===== config.mk =====
export PLATFORM = ihp-sg13g2
export DESIGN_NAME = pwm_bank_ctrl_flat
export DESIGN_NICKNAME = d
export VERILOG_FILES = /design/src/rtl/pwm_bank_ctrl_if.sv /design/src/rtl/pwm_bank_ctrl.sv /design/src/flat_wrapper.sv
export SDC_FILE = /design/constraint.sdc
export NUM_CORES = 1
export LEC_CHECK = 0
export BUFFER_PORTS_ARGS = -buffer_cell sg13g2_buf_2
export CORE_MARGIN = 18
export CORE_UTILIZATION = 35
export DETAILED_ROUTE_END_ITERATION = 12
export GPL_ROUTABILITY_DRIVEN = 0
export SYNTH_ARGS = -nofsm -noshare
export SYNTH_HDL_FRONTEND = slang
export SYNTH_SLANG_ARGS = --single-unit

===== constraint.sdc =====
create_clock -name sys_clk -period 1.9 [get_ports sys_clk]
set_input_delay 0.38 -clock sys_clk [delete_from_list [all_inputs] [get_ports sys_clk]]
set_output_delay 0.38 -clock sys_clk [all_outputs]
set_load 0.03 [all_outputs]

===== src/rtl/pwm_bank_ctrl_if.sv =====
// rtl/pwm_bank_ctrl_if.sv - SPI byte-side bus between the SPI slave and pwm_bank_ctrl
interface pwm_bank_ctrl_if;
    logic [7:0] rx_data;
    logic       rx_valid;
    logic       frame_abort;
    logic [7:0] tx_data;
    logic       tx_load;

    modport master (
        output rx_data, rx_valid, frame_abort,
        input  tx_data, tx_load
    );

    modport slave (
        input  rx_data, rx_valid, frame_abort,
        output tx_data, tx_load
    );
endinterface


===== src/rtl/pwm_bank_ctrl.sv =====
// rtl/pwm_bank_ctrl.sv - SPI command sequencer and shadow/active register bank for PWM channels
module pwm_bank_ctrl #(
    parameter int NCH = 7,
    parameter int DW  = 16
) (
    input  logic               sys_clk,
    input  logic               rst,
    pwm_bank_ctrl_if.slave     bus,
    input  logic               cnt_wrap,
    output logic [NCH*DW-1:0]  duty_active,
    output logic [NCH-1:0]     ch_en,
    output logic               cmd_err,
    output logic               busy
);

    typedef enum logic [2:0] {IDLE, WR_HI, WR_LO, RD_HI, RD_LO} state_t;

    state_t state, state_nxt;

    logic [2:0]     cmd_ch;
    logic [1:0]     cmd_reg;
    logic           cmd_ok;
    logic [7:0]     hi_byte;
    logic [7:0]     tx_data_q;
    logic           tx_load_q;
    logic [DW-1:0]  shadow_duty [NCH];
    logic [DW-1:0]  active_duty [NCH];
    logic [NCH-1:0] shadow_en;
    logic [NCH-1:0] active_en;
    logic [NCH-1:0] pending;
    logic [6:0]     pend7;

    logic           accept, cmd_fire, wr_fire;
    logic           rx_wr, rx_err;
    logic [2:0]     rx_ch, sel_ch;
    logic [1:0]     rx_reg, sel_reg;
    logic           sel_ok;
    logic [DW-1:0]  rd_word;
    logic           unused_bits;

    assign unused_bits = ^bus.rx_data[6:5];

    assign rx_wr  = bus.rx_data[7];
    assign rx_ch  = bus.rx_data[4:2];
    assign rx_reg = bus.rx_data[1:0];
    // Reserved reg, status writes and out-of-range channels are all flagged.
    assign rx_err = (rx_reg == 2'b10)
                 || (rx_reg != 2'b11 && {1'b0, rx_ch} >= 4'(NCH))
                 || (rx_wr && rx_reg == 2'b11);

    assign accept   = bus.rx_valid && !bus.frame_abort;
    assign cmd_fire = accept && (state == IDLE);
    assign wr_fire  = accept && (state == WR_LO) && cmd_ok;

    always_ff @(posedge sys_clk) begin
        if (rst) state <= IDLE;
        else     state <= state_nxt;
    end

    always_comb begin
        state_nxt = state;
        if (bus.frame_abort) begin
            state_nxt = IDLE;
        end else if (bus.rx_valid) begin
            case (state)
                IDLE:    state_nxt = rx_wr ? WR_HI : RD_HI;
                WR_HI:   state_nxt = WR_LO;
                RD_HI:   state_nxt = RD_LO;
                default: state_nxt = IDLE;
            endcase
        end
    end

    always_comb begin
        pend7 = '0;
        pend7[NCH-1:0] = pending;
    end

    // In IDLE the incoming command selects the register; afterwards the latched one does.
    assign sel_ch  = (state == IDLE) ? rx_ch  : cmd_ch;
    assign sel_reg = (state == IDLE) ? rx_reg : cmd_reg;
    assign sel_ok  = (state == IDLE) ? !rx_err : cmd_ok;

    always_comb begin
        rd_word = '0;
        if (sel_ok) begin
            case (sel_reg)
                2'b00: begin
                    for (int i = 0; i < NCH; i++)
                        if (sel_ch == 3'(i)) rd_word = active_duty[i];
                end
                2'b01: begin
                    for (int i = 0; i < NCH; i++)
                        if (sel_ch == 3'(i)) rd_word = {{(DW-1){1'b0}}, active_en[i]};
                end
                2'b11:   rd_word = {cmd_err, 7'b0, 1'b0, pend7};
                default: rd_word = '0;
            endcase
        end
    end

    always_ff @(posedge sys_clk) begin
        if (rst) begin
            cmd_ch    <= '0;
            cmd_reg   <= '0;
            cmd_ok    <= 1'b0;
            hi_byte   <= '0;
            tx_data_q <= '0;
            tx_load_q <= 1'b0;
            cmd_err   <= 1'b0;
            shadow_en <= '0;
            active_en <= '0;
            pending   <= '0;
            for (int i = 0; i < NCH; i++) begin
                shadow_duty[i] <= '0;
                active_duty[i] <= '0;
            end
        end else begin
            tx_load_q <= 1'b0;
            if (cmd_fire) begin
                cmd_ch  <= rx_ch;
                cmd_reg <= rx_reg;
                cmd_ok  <= !rx_err;
                if (rx_err) cmd_err <= 1'b1;
                if (!rx_wr) begin
                    tx_data_q <= rd_word[15:8];
                    tx_load_q <= 1'b1;
                    if (rx_reg == 2'b11) cmd_err <= 1'b0;
                end
            end
            if (accept && state == WR_HI) hi_byte <= bus.rx_data;
            if (accept && state == RD_HI) begin
                tx_data_q <= rd_word[7:0];
                tx_load_q <= 1'b1;
            end
            // A write landing on the wrap edge stays pending until the next wrap.
            for (int i = 0; i < NCH; i++) begin
                if (wr_fire && cmd_ch == 3'(i)) begin
                    if (cmd_reg == 2'b00) shadow_duty[i] <= {hi_byte, bus.rx_data};
                    else                  shadow_en[i]   <= bus.rx_data[0];
                    pending[i] <= 1'b1;
                end else if (cnt_wrap && pending[i]) begin
                    active_duty[i] <= shadow_duty[i];
                    active_en[i]   <= shadow_en[i];
                    pending[i]     <= 1'b0;
                end
            end
        end
    end

    always_comb begin
        for (int i = 0; i < NCH; i++) duty_active[i*DW +: DW] = active_duty[i];
    end

    assign ch_en       = active_en;
    assign busy        = (state != IDLE);
    assign bus.tx_data = tx_data_q;
    assign bus.tx_load = tx_load_q;

endmodule

===== src/flat_wrapper.sv =====
// flat-port wrapper written by rule: the top's interface ports become plain ports
module pwm_bank_ctrl_flat 
#(
    parameter int NCH = 7,
    parameter int DW  = 16
)
  (sys_clk, rst, cnt_wrap, duty_active, ch_en, cmd_err, busy, bus_rx_data, bus_rx_valid, bus_frame_abort, bus_tx_data, bus_tx_load);
  pwm_bank_ctrl_if bus_i ();
  input  logic sys_clk;
  input  logic rst;
  input  logic cnt_wrap;
  output logic [NCH*DW-1:0] duty_active;
  output logic [NCH-1:0] ch_en;
  output logic cmd_err;
  output logic busy;
  input wire logic [$bits(bus_i.rx_data)-1:0] bus_rx_data;
  input wire logic [$bits(bus_i.rx_valid)-1:0] bus_rx_valid;
  input wire logic [$bits(bus_i.frame_abort)-1:0] bus_frame_abort;
  output wire logic [$bits(bus_i.tx_data)-1:0] bus_tx_data;
  output wire logic [$bits(bus_i.tx_load)-1:0] bus_tx_load;
  assign bus_i.rx_data = bus_rx_data;
  assign bus_i.rx_valid = bus_rx_valid;
  assign bus_i.frame_abort = bus_frame_abort;
  assign bus_tx_data = bus_i.tx_data;
  assign bus_tx_load = bus_i.tx_load;
  pwm_bank_ctrl #(.NCH(NCH), .DW(DW)) u_core (.sys_clk(sys_clk), .rst(rst), .bus(bus_i), .cnt_wrap(cnt_wrap), .duty_active(duty_active), .ch_en(ch_en), .cmd_err(cmd_err), .busy(busy));
endmodule

# == After elaboration in Yosys (flattened, before gate mapping) ==
# Memory sizes are Yosys's and may differ from the RTL's.
# Index checks and enable logic that the tools add are counted.
# totals
out_inout_bits,130
elab_cells,241
n_memories,2
regBits,48
ramBits,224
# memory_table
name,words,width,read_ports,rd_ports_with_merged_regs,wr,line_no,source
u_core.active_duty,7,16,7,0,7,pwm_bank_ctrl.sv:27,logic [DW-1:0] active_duty [NCH];
u_core.shadow_duty,7,16,7,0,7,pwm_bank_ctrl.sv:26,logic [DW-1:0] shadow_duty [NCH];
# classes
n_mux,110
n_reduce_logical,56
n_eq_ne,21
order_cmp,1
bitwise_logic,22
# ops
cell,count
2-to-1 mux 16 bit,22
2-to-1 mux 1 bit,80
case mux 16 bit (3 select lines),1
AND reduction 2 bit,15
2-to-1 mux 8 bit,3
logical AND 1 bit,22
"equality test 3 x 2 -> 1 bit, second input constant",6
"equality test 3 bit, second input constant",6
nonzero test 2 bit,8
bitwise OR 1 bit,14
"equality test 3 x 1 -> 1 bit, second input constant",3
logical NOT 3 bit,3
case mux 3 bit (3 select lines),1
NOT 1 bit,8
"equality test 2 bit, second input constant",3
logical NOT 2 bit,2
2-to-1 mux 2 bit,2
">= comparator 3 bit, second input constant",1
2-to-1 mux 3 bit,1
nonzero test 3 bit,1
"equality test 2 x 1 -> 1 bit, second input constant",1
logical NOT 1 bit,2
logical OR 1 bit,2
"!= test 2 x 1 -> 1 bit, second input constant",1
other kinds (2),2

# == Longest topological paths before layout ==
# Gate-level depths: netlist of the first run.
# depth
ltp_word,15
ltp_mapped,12
mapped_depth_nobuf,7

# == Worst setup path after synthesis of the first run ==
# OpenSTA, ideal clock, no wires.
# synth_path
path_kind,input to register
start,input bus_rx_data[2]
end,register u_core.tx_data_q[0] (netlist: u_core.bus.tx_data[0])
setup_time_ns,0.117
slack_ns,0.415
t_arrival_ns,1.368
stages,8
path_buffers,2
t_required_ns,1.783
path_cell_list,buf_1 nor2b_1 mux2_1 buf_1 a22oi_1 a21o_1 a221oi_1 a21o_1
# synth_via
elab_chain_len,14
elab_cells_between_ends,33
cone_classes,order compare: 1; eq/ne: 6; mux: 21; reduce/logical: 5
# synth_lines
element,line_no,source
start: declaration,flat_wrapper.sv:16,input wire logic [$bits(bus_i.rx_data)-1:0] bus_rx_data;
2-to-1 mux 3 bit,pwm_bank_ctrl.sv:80,assign sel_ch = (state == IDLE) ? rx_ch : cmd_ch;
logical NOT 3 bit,"pwm_bank_ctrl.sv:90, pwm_bank_ctrl.sv:94",
2-to-1 mux 16 bit (7 in series),pwm_bank_ctrl.sv:90,if (sel_ch == 3'(i)) rd_word = active_duty[i];
case mux 16 bit (3 select lines),pwm_bank_ctrl.sv:87,case (sel_reg)
2-to-1 mux 16 bit (*),pwm_bank_ctrl.sv:86,if (sel_ok) begin
2-to-1 mux 8 bit,pwm_bank_ctrl.sv:125,if (!rx_wr) begin
2-to-1 mux 8 bit,pwm_bank_ctrl.sv:120,if (cmd_fire) begin
2-to-1 mux 8 bit (*),pwm_bank_ctrl.sv:132,if (accept && state == RD_HI) begin
end signal: assignment,pwm_bank_ctrl.sv:126,tx_data_q <= rd_word[15:8];
end signal: assignment,pwm_bank_ctrl.sv:133,tx_data_q <= rd_word[7:0];
end: declaration,pwm_bank_ctrl.sv:24,logic [7:0] tx_data_q;
# Every way passes the cells marked *; elsewhere a longest branch is shown, timed or not. The select of a mux whose other input is x is not followed.
# A chain may end at the register's enable or synchronous reset.

# == Worst setup path after layout of the first run ==
# layout_path
start,register u_core.state[2]
end,register u_core.tx_data_q[6] (netlist: u_core.bus.tx_data[6])
# layout_via
elab_chain_len,15
elab_cells_between_ends,32
cone_classes,eq/ne: 10; mux: 15; reduce/logical: 7
# layout_lines
element,line_no,source
start: declaration,pwm_bank_ctrl.sv:18,"state_t state, state_nxt;"
start signal: assignment,pwm_bank_ctrl.sv:57,else state <= state_nxt;
logical NOT 3 bit,--,
2-to-1 mux 3 bit,pwm_bank_ctrl.sv:80,
logical NOT 3 bit,pwm_bank_ctrl.sv:90,
2-to-1 mux 16 bit (7 in series),pwm_bank_ctrl.sv:90,
case mux 16 bit (3 select lines),pwm_bank_ctrl.sv:87,
2-to-1 mux 16 bit,pwm_bank_ctrl.sv:86,
2-to-1 mux 8 bit,pwm_bank_ctrl.sv:125,
2-to-1 mux 8 bit,pwm_bank_ctrl.sv:120,
2-to-1 mux 8 bit,pwm_bank_ctrl.sv:132,
# Several ways; a longest one is shown, not always the timed one. The select of a mux whose other input is x is not followed.

==> flow_summary_export.csv, run 1 <==
group,metric,value,unit
status,status,"finished, final reports clean",
run,cap_violations,0,
sta,whs,271.7,ps
sta,skew,8.854,ps
clock_tree,cts_tree,"built",
setup_path,required,2090,ps
pwr,clockPowerShare,0.384,
sta,slew_violations,0,
clock_tree,root_buffer,"buf_8",
synthesis,syn_inst,1284,
synthesis,synth_area,23670,um^2
global_route,grt_start_max_net_pins,9,
global_route,grt_pass1_wl,90270,um
pwr,p_int,0.01131,W
floorplanning,core,66750,um^2
hold_path,holdPathStages,2,
hold_path,holdCritStartpoint,"bus_frame_abort",
pwr,switching_share,0.1582,
setup_path,rrSetupSlack,160,ps
route,wl_metal2,30240,um
clock_tree,cts_sinks,272,
sta,rsz0062_at_grt,"no",
route,wl_metal4,3543,um
route,ant_nets,0,
sta,worst_slew_pin_slew,456.3,ps
final_layout,fill_cells,4028,
route,viasPerCell,6.082,
setup_path,critical_path.max_fanout,8,
synthesis,yosysSeqAreaShare,0.5630,
route,post_drt_wl_per_cell,35.52,um
pwr,p_switching,0.002125,W
floorplanning,chipWidth,296.1,um
route,drc,0,
clock_tree,clk_pin_slew,30,ps
placement,place_hpwl,51120,um
route,routed_wl,63470,um
synthesis,synth_top_area_cell,"dfrbpq_1",
floorplanning,start_util,0.3547,
route,wl_metal3,29530,um
floorplanning,nWellTaps,0,
placement,numPortBuffers,142,
synthesis,yosys-top-cells-area,"dfrbpq_1, mux2_1, a22oi_1",
setup_path,rr_startpoint,"u_core.state[2]",
setup_path,r2r-end,"u_core.bus.tx_data[6]",
clock_tree,cts_max_path_buffers,3,
route,vias,10870,
setup_path,crit_type,"reg2reg",
hold_path,min_path_type,"in2reg",
clock_tree,clkLatencyLatePin,310,ps
sta,finalHoldViolations,0,
synthesis,ys_types,34,
sta,min_period_over_period,0.9141,
synthesis,avgSynthCellArea,18.44,um^2
clock_tree,htreeDepth,3,
pwr,ir_worst_vdd,18760,uV
final_layout,layout.nets,1796,
pwr,p_seq_frac,0.579,
setup_path,startpoint_type,"flop",
synthesis,synth_most_common_cell,"dfrbpq_1",
synthesis,synthTopCellsByCount,"dfrbpq_1, inv_1, a22oi_1",
setup_path,worstPathArrival,1930,ps
final_layout,drive_above_1_share,0.1388,
global_route,grt_overflow,0,
sta,fanout_violations,0,
synthesis,synth_flop_cell,"dfrbpq_1",
pwr,pwr-share-comb,0.037,
final_layout,fin_area,29040,um^2
route,drt_iter0_drc,756,
sta,setup_viol,0,
global_route,grt_pass1_vias,10840,
synthesis,synth_top_area_frac,0.5630,
pwr,p_leak,2506,nW
sta,tns,0,ps
synthesis,ys_warn_count,3,
setup_path,reg2reg_depth,10,
setup_path,worstSetupEndpointType,"flop",
sta,clock.fmax,0.5758,GHz
floorplanning,rows,68,
final_layout,instances_no_fill,1787,
placement,place_area,27020,um^2
sta,maxSlewHeadroom,0.8180,
final_layout,area_growth,22.69,%
synthesis,ys_ff_latch,272,
global_route,grtUsageTotal,0.09273,
pwr,p_per_area,462.6,nW/um^2
final_layout,top_regs,"u_core.active_duty x112, u_core.shadow_duty x112",
floorplanning,die_area,87660,um^2
pwr,finalPower,0.01344,W
floorplanning,die_h,296.1,um
hold_path,hold_path_end,"u_core.state[0]",
placement,place_inst,1738,
global_route,antenna_found_initial,0,
floorplanning,io_pins,143,
route,dr.pass1.iters,5,
sta,final_period_minus_worst_setup_slack,1737,ps
final_layout,diodes,0,
clock_tree,cts_made_buffers,43,
-- worst max-delay path, stage by stage (launching register included) --
cell	delay, ps
dfrbpq_1	180
nor3_1	120
buf_2	130
buf_1	180
buf_2	190
mux2_1	230
buf_2	130
a22oi_1	90
a21o_1	130
nand4_1	100
a21o_1	130
-- how the worst max path moves through the flow --
stage                         start                   endpoint  slack (ps)  cells past startpoint
floorplan            bus_rx_data[2]      u_core.bus.tx_data[0]         410                      8
global placement       bus_rx_valid  u_core.shadow_duty[0][45]         150                      8
detailed placement     bus_rx_valid  u_core.shadow_duty[0][38]         140                      8
CTS                 u_core.state[2]                       busy          90                      7
global route        u_core.state[2]                       busy          40                      7
finish              u_core.state[2]      u_core.bus.tx_data[6]         160                     10
-- layout make-up --
type / instances / area, um^2 / area share
multi-input cells: 744 / 8225 / 0.2832
clock buffers: 49 / 2027 / 0.06978
repair buffers: 296 / 2654 / 0.09139
flip-flops and latches: 272 / 13330 / 0.4588
inverters: 154 / 840.1 / 0.02892
tie cells: 272 / 1974 / 0.06797
-- through the flow --
step / util / worst slack, ps
3_5_place_dp: 0.4048 / 135.7
4_1_cts: 0.4351 / 92.14
6_report: 0.4351 / 163.2
2_1_floorplan: - / 414.8
3_3_place_gp: 0.4048 / 151.3
5_1_grt: 0.4351 / 40.46
-- routing by layer --
metal | vias to the layer above | part of all wire | global-route usage
Metal5 | - | 0.0024 | 0
Metal4 | 21 | 0.056 | 0.005782
Metal3 | 432 | 0.47 | 0.1558
Metal2 | 5052 | 0.48 | 0.2159
Metal1 | 5364 | - | -
-- cells by family after synthesis --
family / after synthesis / share of synthesized area
AND/OR/NAND/NOR: 321 / 0.1223
AO/OA/AOI/OAI: 308 / 0.1368
other: 1 / 0.0003066
buffers and inverters: 267 / 0.08946
multiplexers: 115 / 0.08815
flip-flops: 272 / 0.5630
-- cell usage in the layout, fill, tap and decap left out, types with 2 or more instances in the layout --
master,Yosys,layout
a21oi_2,5,5
and2_1,21,21
dfrbpq_1,272,272
a21oi_1,50,50
nor2_1,21,21
buf_16,0,40
mux2_1,115,115
nand2_2,4,4
and4_1,3,3
nor4_1,3,3
nand3_1,47,47
nor4_2,2,2
a21o_1,21,21
tiehi,1,272
o21ai_1,80,80
nor2b_1,89,89
nor3_1,11,11
nand3b_1,7,7
buf_8,18,16
and3_1,6,6
nand2_1,68,68
nand2b_1,20,20
or2_1,4,4
a22oi_1,133,133
nand4_1,11,11
buf_4,14,13
buf_1,47,112
buf_2,34,164
inv_1,153,153
a221oi_1,19,19
-- power groups by stage --
| stage | Clock [W] | Sequential [W] | Combinational, W |
|---|---|---|---|
| 2_1_floorplan | 0 | 0.00784 | 0.000335 |
| 3_3_place_gp | 0 | 0.00785 | 0.000468 |
| 3_5_place_dp | 0 | 0.00785 | 0.000471 |
| 4_1_cts | 0.00516 | 0.00778 | 0.000473 |
| 5_1_grt | 0.00538 | 0.00778 | 0.000533 |
| 6_report | 0.00516 | 0.00779 | 0.000496 |
-- repair_timing --
action,4_1_cts,5_1_grt
endpoints found under the hold margin,0,0
hold buffers,0,0
endpoints found under the setup margin,0,1
gates resized for setup,0,1
setup buffers,0,0
(Power assumes the default switching activity.)
==> inputs of run 2 (changes only) <==
--- a/config.mk
+++ b/config.mk
@@ -5,11 +5,13 @@
 export SDC_FILE = /design/constraint.sdc
 export NUM_CORES = 1
 export LEC_CHECK = 0
+export ABC_AREA = 1
 export BUFFER_PORTS_ARGS = -buffer_cell sg13g2_buf_2
 export CORE_MARGIN = 18
 export CORE_UTILIZATION = 35
 export DETAILED_ROUTE_END_ITERATION = 12
 export GPL_ROUTABILITY_DRIVEN = 0
+export PLACE_DENSITY = 0.57
 export SYNTH_ARGS = -nofsm -noshare
 export SYNTH_HDL_FRONTEND = slang
 export SYNTH_SLANG_ARGS = --single-unit
==> flow_summary_export.csv, run 2 <==
group,metric,value,unit
setup_path,startpoint_type,"flop",
clock_tree,cts_made_buffers,43,
sta,final_period_minus_worst_setup_slack,1773,ps
pwr,clockPowerShare,0.385,
sta,slew_violations,0,
placement,place_area,26570,um^2
setup_path,critical-path-slowest-cell,"dfrbpq_1",
sta,tns,0,ps
clock_tree,cts_sinks,272,
setup_path,rr_startpoint,"u_core.state[2]",
floorplanning,chipWidth,290.8,um
setup_path,reg2reg_depth,15,
synthesis,synth_most_common_cell,"nand2_1",
setup_path,cpPeakStageDelay,220,ps
route,wl_metal2,29340,um
pwr,switching_share,0.1599,
global_route,grtUsageTotal,0.09110,
placement,place_hpwl,47640,um
setup_path,cp_cell_sequence,"nor2_2 > buf_2 > nand3_1 > nand2_2 > buf_4 > buf_4 > buf_2 > nand3_1 > nand2_1 > nor2_2 > nand2_1 > nand3_1 > nand2_1 > nand2_1 > a21oi_2",
route,drc,0,
route,wl_metal4,1814,um
hold_path,holdCritStartpoint,"bus_rx_valid",
clock_tree,clkLatencyLatePin,310,ps
synthesis,syn_inst,1444,
sta,worst_slew_pin_slew,409.6,ps
floorplanning,die_area,84590,um^2
final_layout,layout.nets,1995,
sta,maxSlewHeadroom,0.8366,
global_route,antenna_found_initial,0,
setup_path,r2r-end,"u_core.bus.tx_data[1]",
pwr,pwr-share-comb,0.036,
global_route,grt_pass1_vias,10820,
sta,min_period_over_period,0.9332,
setup_path,critPathLaunch,"u_core.state[2]",
final_layout,fin_area,28690,um^2
pwr,p_switching,0.002148,W
route,wl_metal3,27910,um
clock_tree,htreeDepth,3,
clock_tree,cts_tree,"built",
synthesis,avgSynthCellArea,15.74,um^2
route,routed_wl,59130,um
status,status,"finished, final reports clean",
sta,skew,8.353,ps
final_layout,area_growth,26.21,%
route,post_drt_wl_per_cell,29.77,um
floorplanning,die_h,290.8,um
setup_path,critical_path.max_fanout,8,
synthesis,synth_flop_cell,"dfrbpq_1",
final_layout,top_regs,"u_core.active_duty x112, u_core.shadow_duty x112",
final_layout,diodes,0,
sta,finalHoldViolations,0,
sta,fanout_violations,0,
sta,rsz0062_at_grt,"no",
synthesis,synth_area,22730,um^2
synthesis,synth_top_area_frac,0.5862,
sta,setup_viol,0,
synthesis,yosys-top-cells-area,"dfrbpq_1, nand2_1, o21ai_1",
setup_path,endpoint,"u_core.bus.tx_data[1]",
setup_path,rrSetupSlack,130,ps
pwr,ir_worst_vdd,12900,uV
synthesis,ys_warn_count,3,
synthesis,synth_top_area_cell,"dfrbpq_1",
pwr,p_leak,2347,nW
global_route,grt_start_max_net_pins,9,
final_layout,mostFrequentLayoutCells,"nand2_1, dfrbpq_1, tiehi",
sta,clock.fmax,0.5640,GHz
route,drt_iter0_drc,599,
pwr,p_seq_frac,0.579,
setup_path,crit_type,"reg2reg",
setup_path,worstSetupEndpointType,"flop",
route,viasPerCell,5.441,
placement,dp_slack,-42.66,ps
clock_tree,cts_max_path_buffers,3,
sta,postLayoutSetupSlackWorst,127.0,ps
clock_tree,root_buffer,"buf_8",
floorplanning,rows,67,
pwr,finalPower,0.01343,W
placement,numPortBuffers,142,
global_route,grt_pass1_wl,85520,um
route,ant_nets,0,
route,dr.pass1.iters,5,
run,cap_violations,0,
setup_path,worstPathArrival,1950,ps
synthesis,synthTopCellsByCount,"nand2_1, dfrbpq_1, o21ai_1",
pwr,p_per_area,468.3,nW/um^2
synthesis,ys_ff_latch,272,
floorplanning,nWellTaps,0,
floorplanning,core,64430,um^2
route,vias,10810,
hold_path,min_path_type,"in2reg",
floorplanning,start_util,0.3528,
synthesis,ys_types,23,
synthesis,yosysSeqAreaShare,0.5862,
setup_path,required,2080,ps
global_route,grt_overflow,0,
final_layout,drive_above_1_share,0.1495,
sta,whs,275.7,ps
clock_tree,clk_pin_slew,30,ps
floorplanning,io_pins,143,
pwr,p_int,0.01128,W
setup_path,crit_top_cell,"nand2_1",
final_layout,layout_commonest_cell,"nand2_1",
==> run 2: cell count changes in the layout (fill, tap and decap cells not counted), moves of 20 or more <==
cell | previous run | this run
nor2b_1 | 89 | 2
a22oi_1 | 133 | 0
a21o_1 | 21 | 1
nor2_2 | 0 | 21
nor2_1 | 21 | 60
o21ai_1 | 80 | 249
and2_1 | 21 | 1
mux2_1 | 115 | 0
nand2_1 | 68 | 379
nand3_1 | 47 | 145
==> run 2: power by group through the flow <==
| stage | clock [W] | sequential, W | combinational, W |
|---|---|---|---|
| floorplan | 0 | 0.00785 | 0.000292 |
| CTS | 0.00519 | 0.00778 | 0.000457 |
| finish | 0.00517 | 0.00778 | 0.000482 |
| global placement | 0 | 0.00785 | 0.000454 |
| detailed placement | 0 | 0.00785 | 0.000455 |
| global route | 0.00539 | 0.00778 | 0.000536 |
==> run 2: worst min path at each step <==
stage                                      endpoint  cells past startpoint
after floorplan                 u_core.shadow_en[0]                      2
after global placement    u_core.active_duty[1][23]                      2
after detailed placement  u_core.active_duty[1][25]                      2
after CTS                           u_core.state[0]                      3
after global routing                u_core.state[0]                      3
final                               u_core.state[0]                      3
==> run 2: logic make-up (layout without fill, tap and decap cells) <==
logic type	after synthesis	in the layout	synth area share
and+or+nand+nor	634	634	0.2204
AOI/OAI and AO/OA	292	292	0.1186
DFF	272	272	0.5862
buffers and inverters	245	516	0.07447
other	1	272	0.0003193
==> run 2: stage by stage <==
| stage | cells | utilization |
|---|---|---|
| floorplan | 1715 | - |
| global route | 1986 | 0.4453 |
| CTS | 1983 | 0.4440 |
| detailed placement | 1934 | 0.4123 |
| global placement | 1934 | 0.4123 |
| finish | 1986 | 0.4453 |
==> run 2: repair_timing <==
item / 4_1_cts / 5_1_grt
resized for setup: 3 / 15
setup buffers: 0 / 3
pin swaps: 0 / 5
setup endpoints to repair: 1 / 8
hold buffers: 0 / 0
==> run 2: metal layers <==
metal,share of wire,vias up,GRT usage
Metal1,-,5675,-
Metal2,0.50,4900,0.2154
Metal3,0.47,224,0.1542
Metal4,0.031,6,0.0007620
Metal5,0.0010,-,0
==> run 2: critical path, delay by kind of cell, from the launching register on <==
family / cells / cell delay, ps
DFF: 1 / 220
and+or+nand+nor: 10 / 850
AOI/OAI and AO/OA: 1 / 70
buffers and inverters: 4 / 500
==> run 2: layout make-up <==
cell class / count / area, um^2
tie: 272 / 1974
timing repair buffer: 298 / 2705
sequential: 272 / 13330
multi-input combinational: 926 / 7731
clock buffer: 49 / 2027
inverter: 169 / 927.2
fill: 4016 / 35740
==> inputs of run 3 (changes only) <==
==> constraint.sdc (replaced) <==
create_clock -name sys_clk -period 2.3 [get_ports sys_clk]
set_input_delay 0.46 -clock sys_clk [delete_from_list [all_inputs] [get_ports sys_clk]]
set_output_delay 0.46 -clock sys_clk [all_outputs]
set_load 0.03 [all_outputs]
==> flow_summary_export.csv, run 3 (synthesis results as in run 2) <==
group,metric,value,unit
sta,rsz0062_at_grt,"no",
clock_tree,cts_sinks,272,
sta,skew,15.03,ps
pwr,p_per_area,392.3,nW/um^2
final_layout,diodes,0,
sta,clock.fmax,0.4753,GHz
route,drt_iter0_drc,555,
floorplanning,rows,67,
sta,fanout_violations,0,
hold_path,min_path_type,"reg2reg",
setup_path,endpoint,"u_core.bus.tx_data[5]",
setup_path,rrSetupSlack,200,ps
floorplanning,chipWidth,290.8,um
route,drc,0,
route,viasPerCell,5.384,
route,dr.pass1.iters,5,
clock_tree,htreeDepth,3,
route,post_drt_wl_per_cell,29.45,um
route,vias,10490,
placement,dp_slack,156.9,ps
floorplanning,nWellTaps,0,
global_route,antenna_found_initial,0,
floorplanning,die_h,290.8,um
global_route,grt_overflow,0,
sta,final_period_minus_worst_setup_slack,2104,ps
setup_path,required,2480,ps
setup_path,worstSetupEndpointType,"flop",
status,status,"finished, final reports clean",
final_layout,area_growth,23.79,%
setup_path,crit_type,"reg2reg",
setup_path,startpoint_type,"flop",
final_layout,multiInputGateArea,7709,um^2
placement,place_hpwl,46300,um
sta,slew_violations,0,
clock_tree,clkLatencyLatePin,320,ps
placement,numPortBuffers,142,
clock_tree,cts_made_buffers,43,
floorplanning,start_util,0.3528,
setup_path,worstPathArrival,2290,ps
final_layout,drive_above_1_share,0.1237,
route,wl_metal3,27020,um
global_route,grtUsageTotal,0.08819,
final_layout,layout_commonest_cell,"nand2_1",
sta,postLayoutSetupSlackWorst,196.1,ps
final_layout,seq_area,13330,um^2
setup_path,rr_startpoint,"u_core.state[2]",
sta,whs,279.5,ps
final_layout,mostFrequentLayoutCells,"nand2_1, dfrbpq_1, tiehi",
final_layout,top_regs,"u_core.active_duty x112, u_core.shadow_duty x112",
floorplanning,die_area,84590,um^2
route,wl_metal2,28940,um
global_route,grt_pass1_vias,10580,
sta,finalHoldViolations,0,
clock_tree,cts_max_path_buffers,3,
clock_tree,root_buffer,"buf_8",
final_layout,fill_cells,4009,
sta,setup_viol,0,
route,ant_nets,0,
sta,min_period_over_period,0.9147,
clock_tree,clk_pin_slew,30,ps
sta,worst_slew_pin_slew,408.4,ps
floorplanning,io_pins,143,
setup_path,reg2reg_depth,15,
floorplanning,core,64430,um^2
route,wl_metal4,1417,um
clock_tree,hold_buffers,0,
run,cap_violations,0,
global_route,grt_start_max_net_pins,9,
clock_tree,cts_tree,"built",
pwr,p_leak,2383,nW
global_route,grt_pass1_wl,83040,um
setup_path,critical_path.max_fanout,8,
sta,maxSlewHeadroom,0.8371,
pwr,ir_worst_vdd,16860,uV
setup_path,critPathLaunch,"u_core.state[2]",
final_layout,layout.nets,1957,
setup_path,r2r-end,"u_core.bus.tx_data[5]",
sta,tns,0,ps
route,routed_wl,57370,um
-- run 3: critical path, stage by stage (launching register included) --
cell	delay, ps
dfrbpq_1	220
nor2_2	160
nand2_2	130
buf_1	180
nor2b_1	150
nor2_1	90
nor2_2	170
buf_1	230
nand3_1	220
nand2_1	80
nor2_1	50
nand2_1	40
nand3_1	80
nand2_1	50
nand2_1	60
a21oi_2	60
-- run 3: area by class of cell --
cell class                      instances  area share
Clock buffer                           49     0.07202
Inverter                              169     0.03295
Multi-Input combinational cell        926      0.2740
Timing Repair Buffer                  260     0.07737
Tie cell                              272     0.07015
Sequential cell                       272      0.4735
-- run 3: routing by layer --
layer,GRT usage,part of all wire,vias to the layer above
Metal1,-,-,5592
Metal2,0.2093,0.50,4714
Metal3,0.1493,0.47,182
Metal4,0,0.025,0
Metal5,0,0,-
-- run 3: worst min path at each step --
stage	from	to	slack (ps)	cells after the start
global placement	u_core.shadow_duty[0][55]	u_core.active_duty[1][23]	270	2
floorplan	u_core.shadow_en[0]	u_core.shadow_en[0]	260	2
detailed placement	u_core.shadow_duty[0][10]	u_core.active_duty[0][10]	270	2
global route	u_core.shadow_duty[0][70]	u_core.active_duty[2][6]	290	2
finish	u_core.shadow_duty[0][78]	u_core.active_duty[2][14]	280	2
CTS	u_core.shadow_duty[0][78]	u_core.active_duty[2][14]	280	2
-- run 3: per-stage QoR --
stage	utilization	area, um^2	total power, W	std cells
finish	0.4368	28140	0.01104	1948
global route	0.4368	28140	0.01127	1948
CTS	0.4367	28140	0.01105	1948
detailed placement	0.4052	26110	0.006824	1899
global placement	0.4052	26110	0.006822	1899
floorplan	-	24700	0.006723	1715
-- run 3: power by group --
| part | internal (W) | switching [W] | total, W |
|---|---|---|---|
| logic | 0.0000623 | 0.000290 | 0.000353 |
| clock network | 0.00280 | 0.00145 | 0.00426 |
| registers | 0.00642 | 0.00000584 | 0.00643 |
-- run 3: repair_timing --
| item | 4_1_cts | 5_1_grt |
|---|---|---|
| setup buffers | 0 | 0 |
| gates resized for setup | 0 | 1 |
| setup endpoints to repair | 0 | 1 |
